### config.mk
export PLATFORM = asap7
export DESIGN_NAME = vga_matrix_renderer_flat
export DESIGN_NICKNAME = d
export VERILOG_FILES = /design/src/rtl/vga_matrix_renderer_if.sv /design/src/rtl/vga_matrix_renderer.sv /design/src/flat_wrapper.sv
export SDC_FILE = /design/constraint.sdc
export NUM_CORES = 1
export LEC_CHECK = 0
export ABC_CLOCK_PERIOD_IN_PS = 590
export BUFFER_PORTS_ARGS = -buffer_cell BUFx3_ASAP7_75t_R
export CAP_MARGIN = 10
export CORE_UTILIZATION = 30
export CORNER = TC
export DETAILED_ROUTE_END_ITERATION = 8
export HOLD_SLACK_MARGIN = 3.0
export SYNTH_ARGS = -nofsm -noshare
export SYNTH_HDL_FRONTEND = slang
export SYNTH_SLANG_ARGS = --single-unit
### constraint.sdc
# times in ps, capacitances in fF
create_clock -name clk -period 590 [get_ports clk]
set_input_delay 29.5 -clock clk [delete_from_list [all_inputs] [get_ports clk]]
set_output_delay 29.5 -clock clk [all_outputs]
set_load 1 [all_outputs]
### src/rtl/vga_matrix_renderer_if.sv
// Matrix-RAM read port plus the buffer-swap handshake shared by the renderer,
// the matrix RAM and the matrix writer.
interface vga_matrix_renderer_if #(
    parameter int ADDR_W = 7,
    parameter int DATA_W = 8
);
    logic [ADDR_W-1:0] mem_addr;
    logic [DATA_W-1:0] mem_data;
    // swap_req is a level held by the writer; swap_ack pulses for one cycle on the
    // vblank rise where buf_sel flips. The writer must drop swap_req after the ack,
    // otherwise another swap is taken at the following vblank rise.
    logic              swap_req;
    logic              swap_ack;
    logic              buf_sel;

    modport master (
        output mem_addr,
        input  mem_data,
        input  swap_req,
        output swap_ack,
        output buf_sel
    );

    modport slave (
        input  mem_addr,
        output mem_data,
        output swap_req,
        input  swap_ack,
        input  buf_sel
    );
endinterface

### src/rtl/vga_matrix_renderer.sv
// Pixel-generation stage: draws a gray-shaded matrix grid from a double-buffered
// RAM and emits RGB, syncs and data enable with a uniform three-register latency.
module vga_matrix_renderer #(
    parameter int          ORIGIN_X   = 80,
    parameter int          ORIGIN_Y   = 0,
    parameter int          CELL_W     = 60,
    parameter int          CELL_H     = 60,
    parameter int          GRID_COLS  = 8,
    parameter int          GRID_ROWS  = 8,
    parameter int          DATA_W     = 8,
    parameter logic [11:0] GRID_COLOR = 12'hFFF,
    parameter logic [11:0] BG_COLOR   = 12'h000
) (
    input  logic                         clk,
    input  logic                         reset_n,
    input  logic [10:0]                  h_count,
    input  logic [10:0]                  v_count,
    input  logic                         hsync_in,
    input  logic                         vsync_in,
    input  logic                         hblank_in,
    input  logic                         vblank_in,
    vga_matrix_renderer_if.master        mem,
    output logic [11:0]                  rgb,
    output logic                         hsync_out,
    output logic                         vsync_out,
    output logic                         de_out
);
    localparam int COL_W = $clog2(GRID_COLS);
    localparam int ROW_W = $clog2(GRID_ROWS);

    logic [31:0]      hx;
    logic [31:0]      vy;
    logic             in_x;
    logic             in_y;
    logic             in_grid;
    logic             on_line;
    logic [COL_W-1:0] col;
    logic [ROW_W-1:0] row;

    assign hx = 32'(h_count);
    assign vy = 32'(v_count);

    // Cell index is the count of cell boundaries already passed, so no divider is needed.
    always_comb begin
        in_x    = (hx >= 32'(ORIGIN_X)) && (hx < 32'(ORIGIN_X + GRID_COLS * CELL_W));
        in_y    = (vy >= 32'(ORIGIN_Y)) && (vy < 32'(ORIGIN_Y + GRID_ROWS * CELL_H));
        in_grid = in_x && in_y;
        col     = '0;
        row     = '0;
        on_line = (hx == 32'(ORIGIN_X + GRID_COLS * CELL_W - 1)) ||
                  (vy == 32'(ORIGIN_Y + GRID_ROWS * CELL_H - 1));
        for (int k = 0; k < GRID_COLS; k++) begin
            if (hx == 32'(ORIGIN_X + k * CELL_W)) on_line = 1'b1;
            if ((k > 0) && (hx >= 32'(ORIGIN_X + k * CELL_W))) col = col + COL_W'(1);
        end
        for (int k = 0; k < GRID_ROWS; k++) begin
            if (vy == 32'(ORIGIN_Y + k * CELL_H)) on_line = 1'b1;
            if ((k > 0) && (vy >= 32'(ORIGIN_Y + k * CELL_H))) row = row + ROW_W'(1);
        end
        on_line = on_line && in_grid;
    end

    logic vblank_s1;
    logic swap_now;
    logic buf_sel_next;

    // Buffer flips only on the first blanking line, so a frame never mixes buffers.
    assign swap_now     = vblank_in && !vblank_s1 && mem.swap_req;
    assign buf_sel_next = mem.buf_sel ^ swap_now;

    logic s1_blank, s1_in_grid, s1_line, s1_hsync, s1_vsync;
    logic s2_blank, s2_in_grid, s2_line, s2_hsync, s2_vsync;

    always_ff @(posedge clk or negedge reset_n) begin
        if (!reset_n) begin
            vblank_s1    <= 1'b1;
            s1_blank     <= 1'b1;
            s1_in_grid   <= 1'b0;
            s1_line      <= 1'b0;
            s1_hsync     <= 1'b1;
            s1_vsync     <= 1'b1;
            mem.mem_addr <= '0;
            mem.buf_sel  <= 1'b0;
            mem.swap_ack <= 1'b0;
        end else begin
            vblank_s1    <= vblank_in;
            s1_blank     <= hblank_in | vblank_in;
            s1_in_grid   <= in_grid;
            s1_line      <= on_line;
            s1_hsync     <= hsync_in;
            s1_vsync     <= vsync_in;
            mem.mem_addr <= {buf_sel_next, row, col};
            mem.buf_sel  <= buf_sel_next;
            mem.swap_ack <= swap_now;
        end
    end

    // Stage 2 waits out the RAM read so the flags line up with mem_data.
    always_ff @(posedge clk or negedge reset_n) begin
        if (!reset_n) begin
            s2_blank   <= 1'b1;
            s2_in_grid <= 1'b0;
            s2_line    <= 1'b0;
            s2_hsync   <= 1'b1;
            s2_vsync   <= 1'b1;
        end else begin
            s2_blank   <= s1_blank;
            s2_in_grid <= s1_in_grid;
            s2_line    <= s1_line;
            s2_hsync   <= s1_hsync;
            s2_vsync   <= s1_vsync;
        end
    end

    logic [3:0]  gray;
    logic [11:0] pixel;
    logic        unused_mem_bits;

    assign gray            = mem.mem_data[DATA_W-1 -: 4];
    assign unused_mem_bits = ^mem.mem_data;

    always_comb begin
        pixel = '0;
        if (s2_blank)        pixel = 12'h000;
        else if (!s2_in_grid) pixel = BG_COLOR;
        else if (s2_line)    pixel = GRID_COLOR;
        else                 pixel = {gray, gray, gray};
    end

    always_ff @(posedge clk or negedge reset_n) begin
        if (!reset_n) begin
            rgb       <= '0;
            de_out    <= 1'b0;
            hsync_out <= 1'b1;
            vsync_out <= 1'b1;
        end else begin
            rgb       <= pixel;
            de_out    <= !s2_blank;
            hsync_out <= s2_hsync;
            vsync_out <= s2_vsync;
        end
    end
endmodule

### src/flat_wrapper.sv
// flat-port wrapper written by rule: the top's interface ports become plain ports
module vga_matrix_renderer_flat 
#(
    parameter int          ORIGIN_X   = 80,
    parameter int          ORIGIN_Y   = 0,
    parameter int          CELL_W     = 60,
    parameter int          CELL_H     = 60,
    parameter int          GRID_COLS  = 8,
    parameter int          GRID_ROWS  = 8,
    parameter int          DATA_W     = 8,
    parameter logic [11:0] GRID_COLOR = 12'hFFF,
    parameter logic [11:0] BG_COLOR   = 12'h000
)
  (clk, reset_n, h_count, v_count, hsync_in, vsync_in, hblank_in, vblank_in, rgb, hsync_out, vsync_out, de_out, mem_mem_addr, mem_mem_data, mem_swap_req, mem_swap_ack, mem_buf_sel);
  vga_matrix_renderer_if #(.ADDR_W(7), .DATA_W(DATA_W)) mem_i ();
  input  logic clk;
  input  logic reset_n;
  input  logic [10:0] h_count;
  input  logic [10:0] v_count;
  input  logic hsync_in;
  input  logic vsync_in;
  input  logic hblank_in;
  input  logic vblank_in;
  output logic [11:0] rgb;
  output logic hsync_out;
  output logic vsync_out;
  output logic de_out;
  output wire logic [$bits(mem_i.mem_addr)-1:0] mem_mem_addr;
  input wire logic [$bits(mem_i.mem_data)-1:0] mem_mem_data;
  input wire logic [$bits(mem_i.swap_req)-1:0] mem_swap_req;
  output wire logic [$bits(mem_i.swap_ack)-1:0] mem_swap_ack;
  output wire logic [$bits(mem_i.buf_sel)-1:0] mem_buf_sel;
  assign mem_mem_addr = mem_i.mem_addr;
  assign mem_i.mem_data = mem_mem_data;
  assign mem_i.swap_req = mem_swap_req;
  assign mem_swap_ack = mem_i.swap_ack;
  assign mem_buf_sel = mem_i.buf_sel;
  vga_matrix_renderer #(.ORIGIN_X(ORIGIN_X), .ORIGIN_Y(ORIGIN_Y), .CELL_W(CELL_W), .CELL_H(CELL_H), .GRID_COLS(GRID_COLS), .GRID_ROWS(GRID_ROWS), .DATA_W(DATA_W), .GRID_COLOR(GRID_COLOR), .BG_COLOR(BG_COLOR)) u_core (.clk(clk), .reset_n(reset_n), .h_count(h_count), .v_count(v_count), .hsync_in(hsync_in), .vsync_in(vsync_in), .hblank_in(hblank_in), .vblank_in(vblank_in), .mem(mem_i), .rgb(rgb), .hsync_out(hsync_out), .vsync_out(vsync_out), .de_out(de_out));
endmodule
==> summary.md, run 1 <==
| Metric | Value |
|---|---|
| Crit-path max cell delay | `just over 70 ps` |
| Final ANT Viol Nets | `0` |
| Resize count post-CTS | `0` |
| Hold_buf cts | `18` |
| Starting Density | `0.313` |
| Slew @ Worst Pin | `roughly 74 ps` |
| Worst Setup End Kind | `output port` |
| # clock sinks | `26` |
| Leak | `between 20 and 25 nW` |
| Dpl hpwl | `roughly 350 µm` |
| Post-synthesis sequential area ratio | `0.409` |
| RSZ-0062 raised after global routing | `no` |
| Final worst-path cycle share | `0.318` |
| Routed wl M3 | `roughly 220 µm` |
| Data required, critical path | `561 ps` |
| Relative slew slack | `0.768` |
| Post-layout minimum cycle time | `187 ps` |
| GPL Wtd Cong | `0.507` |
| Area fraction of the dominant cell type after synthesis | `0.409` |
| All-Layer GR Usage | `0.0466` |
| Seq cells post-synth | `26` |
| Die X | `between 10 and 15 µm` |
| Final-layout fill cell count | `around 430` |
| Peak supply drop | `0.000646 V` |
| M2 Routed Length | `180 µm` |
| Worst hold margin | `about 4.0 ps` |
| Area after DPL | `roughly 30 µm²` |
| Setup TNS | `0 ps` |
| Hold Fails Final Rpt | `0` |
| Row Count | `32` |
| Pre-antenna DRT Iters | `2` |
| F_max | `about 5.3 GHz` |
| Grt total ovfl | `0` |
| DRT iter0 DRCs | `28` |
| Largest net degree at the start of global routing | `18` |
| R2R setup slack | `between 400 and 500 ps` |
| CP startpoint kind | `flop` |
| Most frequent cells in the layout | `56 x BUFx3, 37 x INVx1, 26 x DFFASRHQNx1, 26 x TIEHIx1, 22 x BUFx2` |
| Length of routed M4 wiring | `38 µm` |
| Cell Chain, Critical Path | `INVx1, BUFx3` |
| Number of global-route vias before repair | `1,797` |
| Yosys warns | `1` |
| Ranking of synthesized cells by area | `DFFASRHQNx1 41%, INVx1 6.7%, AO21x1 5.4%, BUFx2 4.8%, OR3x1 4.7%` |
| Outcome | `finished, final reports clean` |
| Setup bufs post-CTS | `0` |
| Design area | `32.1 µm²` |
| # IOs | `61` |
| Net count, final | `315` |
| Syn Area/Cell | `0.125 µm²` |
| Die Span Y | `roughly 11 µm` |
| Clk buf depth | `2` |
| Clk slew on worst S/H paths | `about 40 ps` |
| Top delay family on crit path | `flip-flops` |
| Die Footprint | `approximately 120 µm²` |
| First-pass GRT wire length | `764 µm` |
| Worst Skew | `around 4 ps` |
| Latest clock arrival within the worst-skew pair | `49 ps` |
| Maxcap violations | `0` |
| CTS buffer count | `3` |
| Fraction of layout cells with a size suffix above 1 | `0.379` |
| CTS tree | `built` |
| DRC Markers | `0` |
| Critical path's slowest cell | `DFFASRHQNx1` |
| Arrival time at the worst endpoint | `158 ps` |
| WL final | `451 µm` |
| Vias per cell | `between 5 and 6` |
| Clock Root Buffer | `BUFx2` |
| Synthesized instance count | `192` |
| Worst hold path type | `input pin to async pin` |
| CTS H-tree depth | `1` |
| WP buf/inv | `2` |
| Core box area | `77.0 µm²` |
| Number of distinct library cells after synthesis | `30` |
| Commonest non-fill, non-tap cell in the layout | `BUFx3` |
| Synth-to-Final Area Change | `33.5%` |
| Max-slew violations | `0` |
| Diode count | `0` |
| Final setup vio count | `0` |
| PD cells | `3140 nW/µm²` |
| Leading area contributor after synthesis | `DFFASRHQNx1` |
| CP max FO | `2` |
| Mapped Area | `24.1 µm²` |
| Crit Path Class | `flop to output port` |
| IO buf count | `56` |
| Wire length per cell | `1.32 µm` |
| Via count | `about 1,900` |
final cells by class:
cell class                 instances  area [µm²]  area share
tie                               26        1.14      0.0354
multi-input combinational        109        11.0       0.342
clock buffer                       4       0.394      0.0122
inverter                          37        1.62      0.0503
tap                               64        1.87      0.0580
sequential                        26        9.86       0.307
timing repair buffer              75        6.28       0.195
metal layers:
| metal | GRT usage | share of wire |
|---|---|---|
| M2 | 0.0999 | 0.40 |
| M6 | 0 | 0 |
| M7 | 0 | 0 |
| M4 | 0.0150 | 0.084 |
| M3 | 0.0938 | 0.48 |
| M5 | 0.0183 | 0.033 |
cells by family after synthesis:
kind of cell | Yosys count | share of synthesized area
AO/OA/AOI/OAI | 39 | 0.174
XOR/XNOR | 3 | 0.0200
adder cells (fa/ha/maj) | 1 | 0.00545
buffers and inverters | 56 | 0.133
flip-flops | 26 | 0.409
other | 1 | 0.00182
AND/OR/NAND/NOR | 66 | 0.257
report_power, final:
part | switching (mW) | internal, mW
clock network | 0.0147 | 0.0110
logic | 0.0153 | 0.0170
registers | 0.00129 | 0.0417
worst reg2reg max path: stages (launching register included):
cell	delay, ps
DFFASRHQNx1	63
INVx1	11
AND2x2	24
OA21x2	23
flip-flops by register name (all words and copies together), names as in the netlist:
register,count
u_core.vblank_s1,1
u_core.s1_vsync,1
u_core.mem.swap_ack,1
u_core.s1_blank,1
u_core.mem.mem_addr,6
u_core.s1_in_grid,1
u_core.hsync_out,1
u_core.de_out,1
u_core.rgb,4
u_core.s2_blank,1
u_core.s2_in_grid,1
u_core.mem.buf_sel,1
u_core.s1_line,1
u_core.vsync_out,1
u_core.s1_hsync,1
u_core.s2_line,1
u_core.s2_vsync,1
u_core.s2_hsync,1
synthesized netlist by cell type:
| master | instances |
|---|---|
| AND2x2 | 6 |
| AND3x1 | 12 |
| AND4x1 | 7 |
| AND5x1 | 2 |
| AO21x1 | 15 |
| AO221x1 | 1 |
| AO32x1 | 3 |
| AOI211x1 | 1 |
| AOI21x1 | 3 |
| BUFx2 | 16 |
| BUFx4f | 1 |
| BUFx6f | 2 |
| DFFASRHQNx1 | 26 |
| INVx1 | 37 |
| MAJx2 | 1 |
| NAND2x1 | 4 |
| NAND3x1 | 1 |
| NOR2x1 | 7 |
| OA211x2 | 1 |
| OA21x2 | 9 |
| OA31x2 | 1 |
| OAI21x1 | 4 |
| OAI22x1 | 1 |
| OR2x2 | 5 |
| OR3x1 | 13 |
| OR4x1 | 6 |
| OR5x1 | 3 |
| TIEHIx1 | 1 |
| XNOR2x2 | 2 |
| XOR2x2 | 1 |
stage by stage:
| step | util | cells | worst slack [ps] | power [mW] |
|---|---|---|---|---|
| final | 0.418 | 341 | 403 | 0.101 |
| after global routing | 0.418 | 341 | 393 | 0.105 |
| after CTS | 0.417 | 340 | 399 | 0.102 |
| after detailed placement | 0.395 | 318 | 353 | 0.0748 |
| after global placement | 0.395 | 318 | 352 | 0.0746 |
| after floorplan | - | 217 | 370 | 0.0632 |
final timing paths:
path | startpoint | end | depth (start not counted)
max | u_core.mem.buf_sel | mem_buf_sel | 2
min | reset_n | u_core.vsync_out | 3
max reg2reg | u_core.s2_in_grid | u_core.rgb[9] | 3
min reg2reg | u_core.s1_line | u_core.s2_line | 1
max in group asynchronous | reset_n | u_core.mem.mem_addr[2] | 4
min in group clk | mem_swap_req | u_core.mem.swap_ack | 3
Note: power is estimated with default switching activity, not from simulation.
==> run 2: changes to the inputs <==
Settings changed: ABC_AREA from default to 1, ABC_CLOCK_PERIOD_IN_PS 590 to 170.
Clock period 590 ps to 170 ps, I/O delays scaled along.
==> run 2 against run 1 <==
Net effect:
- worst hold slack gained 0.35 ps
- clock power grew to 3.4 times the previous value
- area after synthesis grew 15%
- non-clock buffer count grew 37
- register-to-register slack lost 420 ps
- cell area grew 23%
- count of clock-buffer cells in the layout is the same
- critical path depth is the same
- critical path type unchanged
- critical endpoint unchanged
- largest cell class unchanged
- largest power group unchanged
- highest routed layer unchanged
==> summary.md, run 2 <==
| Metric | Value |
|---|---|
| Area fraction of the dominant cell type after synthesis | `0.356 (-0.0532)` |
| Final ANT Viol Nets | `0 (unchanged)` |
| Clock Root Buffer | `BUFx2` |
| Seq cells post-synth | `26 (unchanged)` |
| PD cells | `9720 nW/µm² (+210%)` |
| DRT iter0 DRCs | `38 (+36%)` |
| Clk slew on worst S/H paths | `41 ps (about the same)` |
| Number of global-route vias before repair | `2,128 (+18%)` |
| Wire length per cell | `1.17 µm (-11%)` |
| Number of distinct library cells after synthesis | `25 (-17%)` |
| Commonest non-fill, non-tap cell in the layout | `BUFx3` |
| Most frequent cells in the layout | `74 x BUFx3, 45 x INVx1, 39 x BUFx2` |
| Clk buf depth | `2 (unchanged)` |
| RSZ-0062 raised after global routing | `no` |
| Largest net degree at the start of global routing | `27 (+9)` |
| Yosys warns | `1 (unchanged)` |
| CP startpoint kind | `flop` |
| Die Span Y | `11.6 µm (+5.9%)` |
| WL final | `501 µm (+11%)` |
| Vias per cell | `4.87 (-12%)` |
| Most used DFF post-synth | `DFFASRHQNx1` |
| Max-slew violations | `0 (unchanged)` |
| Synthesized instance count | `227 (+18%)` |
| Synth-to-Final Area Change | `43.2%` |
| CTS buffer count | `3 (unchanged)` |
| Largest registers | `u_core.mem.mem_addr: 6 flops, u_core.rgb: 4 flops` |
| Leak | `30.2 nW (+26%)` |
| F_max | `6.22 GHz` |
| Post-synthesis sequential area ratio | `0.356 (-0.0532)` |
| Slew @ Worst Pin | `121 ps (+46.5 ps)` |
| Core box area | `90.3 µm² (+17%)` |
| Pre-antenna DRT Iters | `2 (unchanged)` |
| Peak supply drop | `0.00328 V (+410%)` |
| Fraction of layout cells with a size suffix above 1 | `0.423 (+0.0439)` |
| Crit Path Class | `flop to output port` |
| CTS tree | `built` |
| Final core utilization | `0.439 (+0.0215)` |
| Ys async rst share | `1.00 (unchanged)` |
| Data required, critical path | `162 ps (-399 ps)` |
| M3 GRT Util | `0.102 (+0.00854)` |
| Dpl hpwl | `435 µm (+24%)` |
| Row Count | `35 (+9.4%)` |
| Die Footprint | `135 µm² (+12%)` |
| Final worst setup slack | `9.29 ps (-393 ps)` |
| Post-layout minimum cycle time | `about 160 ps` |
| Commonest cells post-synth | `45 x INVx1, 34 x NAND2x1, 26 x DFFASRHQNx1, 24 x NOR2x1, 13 x AND2x2` |
| GR Layer Usage M4 | `0.0160 (+0.00101)` |
| Worst hold path type | `input pin to flop` |
| M2 Usage GRT | `0.101 (+0.000897)` |
| Syn Area/Cell | `0.122 µm² (-2.8%)` |
| Count leader, synth | `INVx1` |
| Hold Fails Final Rpt | `0 (unchanged)` |
| Starting Density | `0.307 (-0.00635)` |
| Leading area contributor after synthesis | `DFFASRHQNx1` |
| Arrival time at the worst endpoint | `152 ps (-6 ps)` |
| Max FFs per register | `6 (unchanged)` |
| First-pass GRT wire length | `875 µm (+15%)` |
| Outcome | `finished, final reports clean` |
| Final worst-path cycle share | `0.945` |
| # clock sinks | `26 (unchanged)` |
| # IOs | `61 (unchanged)` |
| Via count | `2,080 (+9.9%)` |
| Net count, final | `395 (+25%)` |
| Final setup vio count | `0 (unchanged)` |
| CTS H-tree depth | `1 (unchanged)` |
| Largest Register | `u_core.mem.mem_addr` |
| Worst Setup End Kind | `output port` |
| Relative slew slack | `0.623 (-0.145)` |
| Latest clock arrival within the worst-skew pair | `49 ps (about the same)` |
| Maxcap violations | `0 (unchanged)` |
| Worst hold margin | `4.38 ps (+0.349 ps)` |
| Worst Skew | `4.64 ps (+0.563 ps)` |
| All-Layer GR Usage | `0.0474 (+0.000784)` |
| Pre-CTS setup slack | `-2.42 ps (-356 ps)` |
| Grt total ovfl | `0 (unchanged)` |
| GPL Wtd Cong | `0.504 (-0.43%)` |
| Die X | `11.6 µm (+5.9%)` |
| Setup bufs post-CTS | `0 (unchanged)` |
| DRC Markers | `0 (unchanged)` |
| IO buf count | `56 (unchanged)` |
| Grt peak-use layer | `M3` |
| CP max FO | `3 (+1)` |
| Ranking of synthesized cells by area | `DFFASRHQNx1 36%, NAND2x1 11%, NOR2x1 7.6%, INVx1 7.1%, NAND3x1 5.2%` |
| Diode count | `0 (unchanged)` |
| Mapped Area | `27.7 µm² (+15%)` |
-- run 2: cell count changes after synthesis, moves of 7 or more --
cell,delta
NAND2x1,+30
NOR2x1,+17
OR3x1,-10
AND3x1,-8
INVx1,+8
NAND3x1,+8
OAI21x1,+8
AND2x2,+7
BUFx2,-7
NOR3x1,+7
-- run 2: repair_timing --
action                    in CTS  in global routing
hold buffers                  35                  1
hold endpoints to repair      41                  1
gates resized for setup        0                  0
-- run 2: area by class of cell --
type,instances,area [µm²]
clock buffers,4,0.394
fillers,503,50.7
inverters,50,2.29
multi-input cells,139,14.6
flip-flops and latches,26,9.86
well taps,70,2.04
tie cells,26,1.14
repair buffers,112,9.39
-- run 2: through the flow --
step | std cells | setup TNS, ps | total power, mW | cell area [µm²]
floorplan | 252 | 0 | 0.230 | 28.8
detailed placement | 387 | -4.29 | 0.289 | 36.6
finish | 427 | 0 | 0.385 | 39.7
CTS | 426 | 0 | 0.390 | 39.6
global placement | 387 | -3.07 | 0.289 | 36.6
global route | 427 | 0 | 0.401 | 39.7
-- run 2: layer usage --
layer | vias up | routed length, µm | share of wire
M6 | 0 | 0 | 0
M5 | 0 | 10 | 0.020
M7 | - | 0 | 0
M2 | 1068 | 201 | 0.40
M1 | 915 | - | -
M3 | 81 | 249 | 0.50
M4 | 16 | 40 | 0.080
-- run 2: worst max-delay path, cell delays in order, from the launching register on --
cell,delay [ps]
DFFASRHQNx1,63
INVx1,19
BUFx3,21
-- run 2: worst paths after layout --
| path | from | end | slack [ps] | depth (start not counted) |
|---|---|---|---|---|
| worst min-delay path | h_count[3] | u_core.s1_line | 4 | 6 |
| worst max register to register | u_core.vblank_s1 | u_core.mem.buf_sel | 40 | 2 |
| worst max-delay path | u_core.mem.buf_sel | mem_buf_sel | 9 | 2 |
| max in group asynchronous | reset_n | u_core.s1_hsync | 92 | 4 |
| worst min register to register | u_core.s1_in_grid | u_core.s2_in_grid | 41 | 1 |
| min in group asynchronous | reset_n | u_core.rgb[10] | 16 | 4 |
-- run 2: kinds of logic (layout without fill, tap and decap cells) --
kind of cell / after synthesis / count (layout) / share of synthesized area
and+or+nand+nor: 103 / 103 / 0.383
buffers and inverters: 61 / 166 / 0.117
AOI/OAI and AO/OA: 34 / 34 / 0.131
DFF: 26 / 26 / 0.356
xor gates and xnor gates: 2 / 2 / 0.0116
other: 1 / 26 / 0.00158
-- run 2: report_power, final --
| group | internal, mW | total [mW] | switching, mW |
|---|---|---|---|
| Sequential | 0.146 | 0.149 | 0.00321 |
| Combinational | 0.0751 | 0.148 | 0.0730 |
| Clock | 0.0380 | 0.0884 | 0.0504 |
